**src/rtl/hazard_control_unit_pkg.sv**
```systemverilog
// Shared hazard-unit definitions: FSM state encodings and parameter legality helpers.
package hazard_defs;

   typedef enum logic [1:0] {
      HZ_IDLE = 2'd0,
      HZ_LU   = 2'd1,
      HZ_MEMW = 2'd2
   } hz_state_e;

   localparam int LU_CYCLES_MIN = 1;
   localparam int LU_CYCLES_MAX = 4;

   // Load-use bubble count must stay inside the range the stall counter is sized for.
   function automatic bit lu_cycles_legal(input int n);
      return (n >= LU_CYCLES_MIN) && (n <= LU_CYCLES_MAX);
   endfunction

endpackage

```
**src/rtl/hazard_control_unit_if.sv**
```systemverilog
// Pipeline-side bundle for the hazard unit: ID/EX operand info, branch, D-cache handshake, controls.
interface hazard_control_unit_if #(
   parameter int REG_ADDR_W = 5
);
   logic                  ID_EX_MemRead_i;
   logic [REG_ADDR_W-1:0] ID_EX_RtAddr_i;
   logic [REG_ADDR_W-1:0] IF_ID_RsAddr_i;
   logic [REG_ADDR_W-1:0] IF_ID_RtAddr_i;
   logic                  IF_ID_UseRt_i;
   logic                  branch_taken_i;
   logic                  dcache_req_i;
   logic                  dcache_ack_i;
   logic                  PC_Stall_o;
   logic                  IF_ID_Stall_o;
   logic                  stall_o;
   logic                  IF_ID_Flush_o;
   logic                  mem_freeze_o;
   logic                  err_o;

   // Pipeline side: supplies stage information, consumes the control strobes.
   modport master (
      output ID_EX_MemRead_i, ID_EX_RtAddr_i, IF_ID_RsAddr_i, IF_ID_RtAddr_i,
             IF_ID_UseRt_i, branch_taken_i, dcache_req_i, dcache_ack_i,
      input  PC_Stall_o, IF_ID_Stall_o, stall_o, IF_ID_Flush_o, mem_freeze_o, err_o
   );

   // Hazard unit side.
   modport slave (
      input  ID_EX_MemRead_i, ID_EX_RtAddr_i, IF_ID_RsAddr_i, IF_ID_RtAddr_i,
             IF_ID_UseRt_i, branch_taken_i, dcache_req_i, dcache_ack_i,
      output PC_Stall_o, IF_ID_Stall_o, stall_o, IF_ID_Flush_o, mem_freeze_o, err_o
   );
endinterface

```
**src/rtl/hazard_control_unit_timer.sv**
```systemverilog
// hazard_timer: loadable counter that counts down to 0 or up to MAX_VAL, saturating at both ends.
module hazard_timer #(
   parameter int WIDTH   = 4,
   parameter int MAX_VAL = 15
) (
   input  logic             clk_i,
   input  logic             rst_i,
   input  logic             load_i,
   input  logic [WIDTH-1:0] load_val_i,
   input  logic             dec_i,
   input  logic             inc_i,
   output logic [WIDTH-1:0] cnt_o
);
   localparam logic [WIDTH-1:0] MAX_C = WIDTH'(MAX_VAL);
   localparam logic [WIDTH-1:0] ONE   = WIDTH'(1);

   logic [WIDTH-1:0] cnt_q;
   logic [WIDTH-1:0] cnt_d;

   // Next count: load wins, then saturating decrement, then saturating increment.
   always_comb begin
      // NOTE: defaulting every always_comb output first keeps the block free of inferred latches.
      cnt_d = cnt_q;
      if (load_i) begin
         cnt_d = load_val_i;
      end else if (dec_i) begin
         if (cnt_q != '0) cnt_d = cnt_q - ONE;
      end else if (inc_i) begin
         if (cnt_q < MAX_C) cnt_d = cnt_q + ONE;
      end
   end

   // Count register with synchronous active-low clear.
   always_ff @(posedge clk_i) begin
      // NOTE: state registers use non-blocking assignments so every flop samples pre-edge values.
      if (!rst_i) cnt_q <= '0;
      else        cnt_q <= cnt_d;
   end

   assign cnt_o = cnt_q;

endmodule

```
**src/rtl/hazard_control_unit.sv**
```systemverilog
// Hazard control unit: load-use stall, D-cache miss freeze with watchdog, deferred branch flush.
module hazard_control_unit
   import hazard_defs::*;
#(
   parameter int REG_ADDR_W      = 5,
   parameter int LOAD_USE_CYCLES = 1,
   parameter int MISS_TIMEOUT    = 255
) (
   input logic                  clk_i,
   input logic                  rst_i,
   hazard_control_unit_if.slave hz_if
);
   localparam int LU_W   = $clog2(LOAD_USE_CYCLES + 1);
   localparam int MISS_W = $clog2(MISS_TIMEOUT + 1);
   localparam logic [LU_W-1:0]   LU_RELOAD = LU_W'(LOAD_USE_CYCLES - 1);
   localparam logic [LU_W-1:0]   LU_LAST   = LU_W'(1);
   localparam logic [MISS_W-1:0] MISS_ONE  = MISS_W'(1);
   localparam logic [MISS_W-1:0] MISS_LIM  = MISS_W'(MISS_TIMEOUT);

   if (!lu_cycles_legal(LOAD_USE_CYCLES)) begin : g_bad_lu_cycles
      $error("hazard_control_unit: LOAD_USE_CYCLES must be 1..4");
   end
   if (MISS_TIMEOUT < 1) begin : g_bad_miss_timeout
      $error("hazard_control_unit: MISS_TIMEOUT must be at least 1");
   end

   hz_state_e state_q, state_d, eff_state;
   logic      pend_q, pend_d;
   logic      err_q, err_d;

   logic              hz, miss;
   logic              lu_load, lu_dec, miss_load, miss_inc;
   logic              stall_c, freeze_c, flush_c, err_c;
   logic [LU_W-1:0]   lu_cnt;
   logic [MISS_W-1:0] miss_cnt;

   assign hz = hz_if.ID_EX_MemRead_i
             & (hz_if.ID_EX_RtAddr_i != '0)
             & ((hz_if.ID_EX_RtAddr_i == hz_if.IF_ID_RsAddr_i)
                | (hz_if.IF_ID_UseRt_i & (hz_if.ID_EX_RtAddr_i == hz_if.IF_ID_RtAddr_i)));

   assign miss = hz_if.dcache_req_i & ~hz_if.dcache_ack_i;

   // Next state and controls; the ack cycle of a miss behaves as the state being resumed.
   always_comb begin
      eff_state = state_q;
      if ((state_q == HZ_MEMW) && hz_if.dcache_ack_i)
         eff_state = (lu_cnt != '0) ? HZ_LU : HZ_IDLE;
      state_d   = eff_state;
      lu_load   = 1'b0;
      lu_dec    = 1'b0;
      miss_load = 1'b0;
      miss_inc  = 1'b0;
      stall_c   = 1'b0;
      freeze_c  = 1'b0;
      unique case (eff_state)
         HZ_IDLE: begin
            if (miss) begin
               freeze_c  = 1'b1;
               miss_load = 1'b1;
               state_d   = HZ_MEMW;
            end else if (hz) begin
               stall_c = 1'b1;
               if (LOAD_USE_CYCLES > 1) begin
                  lu_load = 1'b1;
                  state_d = HZ_LU;
               end
            end
         end
         HZ_LU: begin
            // A miss freezes without consuming a stall cycle; the count is kept for resumption.
            if (miss) begin
               freeze_c  = 1'b1;
               miss_load = 1'b1;
               state_d   = HZ_MEMW;
            end else begin
               stall_c = 1'b1;
               lu_dec  = 1'b1;
               if (lu_cnt == LU_LAST) state_d = HZ_IDLE;
            end
         end
         HZ_MEMW: begin
            freeze_c = 1'b1;
            miss_inc = 1'b1;
         end
         default: state_d = HZ_IDLE;
      endcase
   end

   // Flush arbitration and the sticky watchdog error.
   always_comb begin
      pend_d  = pend_q;
      flush_c = 1'b0;
      if (freeze_c) begin
         if (hz_if.branch_taken_i) pend_d = 1'b1;
      end else if (!stall_c) begin
         // A branch seen alongside a stall is dropped: it re-resolves once the stall lifts.
         flush_c = pend_q | hz_if.branch_taken_i;
         pend_d  = 1'b0;
      end
      err_c = (state_q == HZ_MEMW) && (miss_cnt >= MISS_LIM);
      err_d = err_q | err_c;
   end

   // State, pending-flush and error registers.
   always_ff @(posedge clk_i) begin
      if (!rst_i) begin
         state_q <= HZ_IDLE;
         pend_q  <= 1'b0;
         err_q   <= 1'b0;
      end else begin
         state_q <= state_d;
         pend_q  <= pend_d;
         err_q   <= err_d;
      end
   end

   hazard_timer #(
      .WIDTH   (LU_W),
      .MAX_VAL (LOAD_USE_CYCLES)
   ) u_stall_timer (
      .clk_i      (clk_i),
      .rst_i      (rst_i),
      .load_i     (lu_load),
      .load_val_i (LU_RELOAD),
      .dec_i      (lu_dec),
      .inc_i      (1'b0),
      .cnt_o      (lu_cnt)
   );

   hazard_timer #(
      .WIDTH   (MISS_W),
      .MAX_VAL (MISS_TIMEOUT)
   ) u_miss_timer (
      .clk_i      (clk_i),
      .rst_i      (rst_i),
      .load_i     (miss_load),
      .load_val_i (MISS_ONE),
      .dec_i      (1'b0),
      .inc_i      (miss_inc),
      .cnt_o      (miss_cnt)
   );

   // Outputs are forced low for the whole time reset is held.
   assign hz_if.PC_Stall_o    = rst_i & stall_c;
   assign hz_if.IF_ID_Stall_o = rst_i & stall_c;
   assign hz_if.stall_o       = rst_i & stall_c;
   assign hz_if.IF_ID_Flush_o = rst_i & flush_c;
   assign hz_if.mem_freeze_o  = rst_i & freeze_c;
   assign hz_if.err_o         = rst_i & (err_q | err_c);

endmodule

```
**src/flat_wrapper.sv**
```systemverilog
// flat-port wrapper written by rule: the top's interface ports become plain ports
module hazard_control_unit_flat import hazard_defs::*;
#(
   parameter int REG_ADDR_W      = 5,
   parameter int LOAD_USE_CYCLES = 1,
   parameter int MISS_TIMEOUT    = 255
)
  (clk_i, rst_i, hz_if_ID_EX_MemRead_i, hz_if_ID_EX_RtAddr_i, hz_if_IF_ID_RsAddr_i, hz_if_IF_ID_RtAddr_i, hz_if_IF_ID_UseRt_i, hz_if_branch_taken_i, hz_if_dcache_req_i, hz_if_dcache_ack_i, hz_if_PC_Stall_o, hz_if_IF_ID_Stall_o, hz_if_stall_o, hz_if_IF_ID_Flush_o, hz_if_mem_freeze_o, hz_if_err_o);
  hazard_control_unit_if #(.REG_ADDR_W(REG_ADDR_W)) hz_if_i ();
  input logic clk_i;
  input logic rst_i;
  input wire logic [$bits(hz_if_i.ID_EX_MemRead_i)-1:0] hz_if_ID_EX_MemRead_i;
  input wire logic [$bits(hz_if_i.ID_EX_RtAddr_i)-1:0] hz_if_ID_EX_RtAddr_i;
  input wire logic [$bits(hz_if_i.IF_ID_RsAddr_i)-1:0] hz_if_IF_ID_RsAddr_i;
  input wire logic [$bits(hz_if_i.IF_ID_RtAddr_i)-1:0] hz_if_IF_ID_RtAddr_i;
  input wire logic [$bits(hz_if_i.IF_ID_UseRt_i)-1:0] hz_if_IF_ID_UseRt_i;
  input wire logic [$bits(hz_if_i.branch_taken_i)-1:0] hz_if_branch_taken_i;
  input wire logic [$bits(hz_if_i.dcache_req_i)-1:0] hz_if_dcache_req_i;
  input wire logic [$bits(hz_if_i.dcache_ack_i)-1:0] hz_if_dcache_ack_i;
  output wire logic [$bits(hz_if_i.PC_Stall_o)-1:0] hz_if_PC_Stall_o;
  output wire logic [$bits(hz_if_i.IF_ID_Stall_o)-1:0] hz_if_IF_ID_Stall_o;
  output wire logic [$bits(hz_if_i.stall_o)-1:0] hz_if_stall_o;
  output wire logic [$bits(hz_if_i.IF_ID_Flush_o)-1:0] hz_if_IF_ID_Flush_o;
  output wire logic [$bits(hz_if_i.mem_freeze_o)-1:0] hz_if_mem_freeze_o;
  output wire logic [$bits(hz_if_i.err_o)-1:0] hz_if_err_o;
  assign hz_if_i.ID_EX_MemRead_i = hz_if_ID_EX_MemRead_i;
  assign hz_if_i.ID_EX_RtAddr_i = hz_if_ID_EX_RtAddr_i;
  assign hz_if_i.IF_ID_RsAddr_i = hz_if_IF_ID_RsAddr_i;
  assign hz_if_i.IF_ID_RtAddr_i = hz_if_IF_ID_RtAddr_i;
  assign hz_if_i.IF_ID_UseRt_i = hz_if_IF_ID_UseRt_i;
  assign hz_if_i.branch_taken_i = hz_if_branch_taken_i;
  assign hz_if_i.dcache_req_i = hz_if_dcache_req_i;
  assign hz_if_i.dcache_ack_i = hz_if_dcache_ack_i;
  assign hz_if_PC_Stall_o = hz_if_i.PC_Stall_o;
  assign hz_if_IF_ID_Stall_o = hz_if_i.IF_ID_Stall_o;
  assign hz_if_stall_o = hz_if_i.stall_o;
  assign hz_if_IF_ID_Flush_o = hz_if_i.IF_ID_Flush_o;
  assign hz_if_mem_freeze_o = hz_if_i.mem_freeze_o;
  assign hz_if_err_o = hz_if_i.err_o;
  hazard_control_unit #(.REG_ADDR_W(REG_ADDR_W), .LOAD_USE_CYCLES(LOAD_USE_CYCLES), .MISS_TIMEOUT(MISS_TIMEOUT)) u_core (.clk_i(clk_i), .rst_i(rst_i), .hz_if(hz_if_i));
endmodule
```
**config.mk**
```make
export PLATFORM = ihp-sg13g2
export DESIGN_NAME = hazard_control_unit_flat
export DESIGN_NICKNAME = d
export VERILOG_FILES = /design/src/rtl/hazard_control_unit_pkg.sv /design/src/rtl/hazard_control_unit_if.sv /design/src/rtl/hazard_control_unit_timer.sv /design/src/rtl/hazard_control_unit.sv /design/src/flat_wrapper.sv
export SDC_FILE = /design/constraint.sdc
export NUM_CORES = 1
export LEC_CHECK = 0
export BUFFER_PORTS_ARGS = -buffer_cell sg13g2_buf_4
export CORE_AREA = 22 22 85 88
export CTS_CLUSTER_DIAMETER = 200
export DETAILED_ROUTE_END_ITERATION = 8
export DIE_AREA = 0 0 107 110
export GPL_ROUTABILITY_DRIVEN = 1
export GPL_TIMING_DRIVEN = 0
export SLEW_MARGIN = 25
export SYNTH_ARGS = -nofsm -noshare
export SYNTH_HDL_FRONTEND = slang
export SYNTH_SLANG_ARGS = --single-unit
export TNS_END_PERCENT = 20
```
**constraint.sdc**
```tcl
create_clock -name clk_i -period 2.83 [get_ports clk_i]
set_input_delay 0.566 -clock clk_i [delete_from_list [all_inputs] [get_ports clk_i]]
set_output_delay 0.566 -clock clk_i [all_outputs]
set_load 0.02 [all_outputs]
```
==> metrics.yaml <==
cts_tree: "built"
drv_slew: 0
worstSetupStartpointType: "input port"
combPwrFrac_pct: 13.8
cts_max_level: 1
syn_avg_cell_area_um2: 14.76
antenna_found_initial: 0
endpoint_kind: "output pin"
clkPwrFrac_pct: 16.5
post-place-cells: 135
die_width_um: 107
yosys.cell_types.count: 24
dpl.hpwl_mm: 2.559
fillers: 250
drive_gt1_share_pct: 25.36
p_total_uw: 332.1
grt_max_degree: 9
n_tap_cell: 0
fp.dieH_um: 110
synth_area_leaders: "dfrbpq_1, xnor2_1, xor2_1"
place_area_mm2: 0.001903
maxCapViolCount: 0
final_hold_viol_count: 0
status: "complete, no violations"
track_usage_pct: 3.810
rsz0062_at_grt: "no"
wl_mm: 2.939
fin_cells: 138
rows: 17
netlist.area_leader.share_pct: 41.07
fin_nets: 162
core-area_mm2: 0.004041
grt_pass1_vias: 757
required_ps: 2260
fin_hold_ws_ps: 304.5
critical_path.max_fanout: 3
switching_share_pct: 16.29
drt_iter0_drc: 60
worstPathCellList: "buf_4, xor2_1, nor4_1, and3_1, o21ai_1, a21oi_1, buf_1, buf_4"
crit_arrival_ps: 1500
yosys_register_bits: 12
cts.clk_slew.worst_paths_ps: 70
wl_per_cell_um: 21.30
syn_area_mm2: 0.001432
syn-instance-count: 97
cpMaxStageDelayCell: "a21oi_1"
dp_slack_ps: 749.1
portBuffers: 27
ant_nets: 0
max_clock_freq_mhz: 483.3
crit_type: "in -> out"
tns_ps: 0
synth_top_area_cell: "dfrbpq_1"
post-cts-setup-buffers: 0
p_switching_uw: 54.10
setup_viol: 0
period_minus_slack_ps: 2069
grt_overflow_total: 0
num_io_pins: 28
viasPerCell: 4.949
final_common_cell: "buf_4"
final_area_mm2: 0.001931
numCtsBuffers: 3
yosysWarnings: 1
p_per_area_mw_per_mm2: 172.0
start_util_pct: 35.43
cts_hold_buf: 0
clk_latency_ps: 170
internal_power_uw: 277.8
die_area_mm2: 0.01177
final_util_pct: 47.78
n_antenna_cell: 0
p_seq_share_pct: 69.7
vias: 683
hold_class: "reg -> reg"
place.gp.congestion: 0.5920
cts_root_buf: "buf_2"
final_cell_mix: "buf_4, dfrbpq_1, tiehi, nor2_1, xnor2_1"
grt_pass1_wl_mm: 4.716
tightest_slew_ps: 245.9
leakagePower_nw: 140.8
crit_path_max_incr_delay_ps: 170
clock_skew_ps: 2.799
clk_path_buf_depth: 2
cts_resized: 0
relSlewSlack_pct: 90.19
post-route-period-util_pct: 73.12
ys_seq_area_share_pct: 41.07
peakVddDrop_mv: 2.914
clock_sinks: 12
drc: 0
dr.pass1.iters: 4
fanout_violations: 0
fin_ws_ps: 760.8
area_delta_synth_final_pct: 34.85
crit_top_cell: "buf_4"
==> metal layers <==
layer   up-vias  global-route usage (%)  share of wire, %  wire length [um]
Metal4        0                       0               1.8                52
Metal5        -                       0                 0                 0
Metal3       10                   6.529                49              1436
Metal2      274                   8.946                49              1449
Metal1      399                       -                 -                 -
==> Yosys cell counts, drive strengths merged <==
cell / number
dfrbpq: 12
nor2: 11
xnor2: 9
a21oi: 8
nor3: 8
inv: 6
nand2b: 6
xor2: 6
nor2b: 5
o21ai: 5
nand2: 4
and2: 3
nor4: 3
buf: 2
nand3: 2
or2: 2
a21o: 1
a22oi: 1
and3: 1
nand4: 1
tiehi: 1
==> worst max-delay path, delay by kind of cell <==
kind / cells / cell delay, ps
AO/OA/AOI/OAI: 2 / 270
AND/OR/NAND/NOR: 2 / 300
buffers and inverters: 3 / 270
XOR/XNOR: 1 / 100
==> final cells by class <==
| type | count | area [um^2] | area share (%) |
|---|---|---|---|
| Buffer | 2 | 14.52 | 0.7519 |
| Clock buffer | 3 | 27.22 | 1.410 |
| Inverter | 6 | 32.66 | 1.692 |
| Multi-Input combinational cell | 76 | 789.3 | 40.88 |
| Sequential cell | 12 | 587.9 | 30.45 |
| Tie cell | 12 | 87.09 | 4.511 |
| Timing Repair Buffer | 27 | 391.9 | 20.30 |
==> state kept, by name (all words and copies together) (netlist names) <==
| signal | cells |
|---|---|
| u_core.state_q | 2 |
| u_core.u_miss_timer.cnt_o | 8 |
| u_core.pend_q | 1 |
| u_core.err_q | 1 |
==> logic make-up (layout without fill, tap and decap cells) <==
logic type	after synthesis	after routing	share of synthesized area, %
xor gates and xnor gates	15	15	15.21
buffers and inverters	8	38	3.295
other	1	12	0.5070
and+or+nand+nor	46	46	30.04
AOI/OAI and AO/OA	15	15	9.884
DFF	12	12	41.07
==> worst paths after layout <==
| kind | from | endpoint | slack, ps | depth (start not counted) |
|---|---|---|---|---|
| min | u_core.err_q | u_core.err_q | 300 | 2 |
| max reg2reg | u_core.u_miss_timer.cnt_o[2] | u_core.u_miss_timer.cnt_o[0] | 1750 | 5 |
| max | hz_if_ID_EX_RtAddr_i[1] | hz_if_PC_Stall_o | 760 | 8 |
| min reg2reg | u_core.err_q | u_core.err_q | 300 | 2 |
==> power groups by stage <==
stage | combinational, mW | clock, mW | sequential, mW
final | 0.0458 | 0.0547 | 0.232
after global routing | 0.0499 | 0.0646 | 0.231
after CTS | 0.0459 | 0.0589 | 0.231
after detailed placement | 0.0457 | 0 | 0.236
after global placement | 0.0449 | 0 | 0.236
after floorplan | 0.0209 | 0 | 0.236
Power figures use the tool's default switching activity.
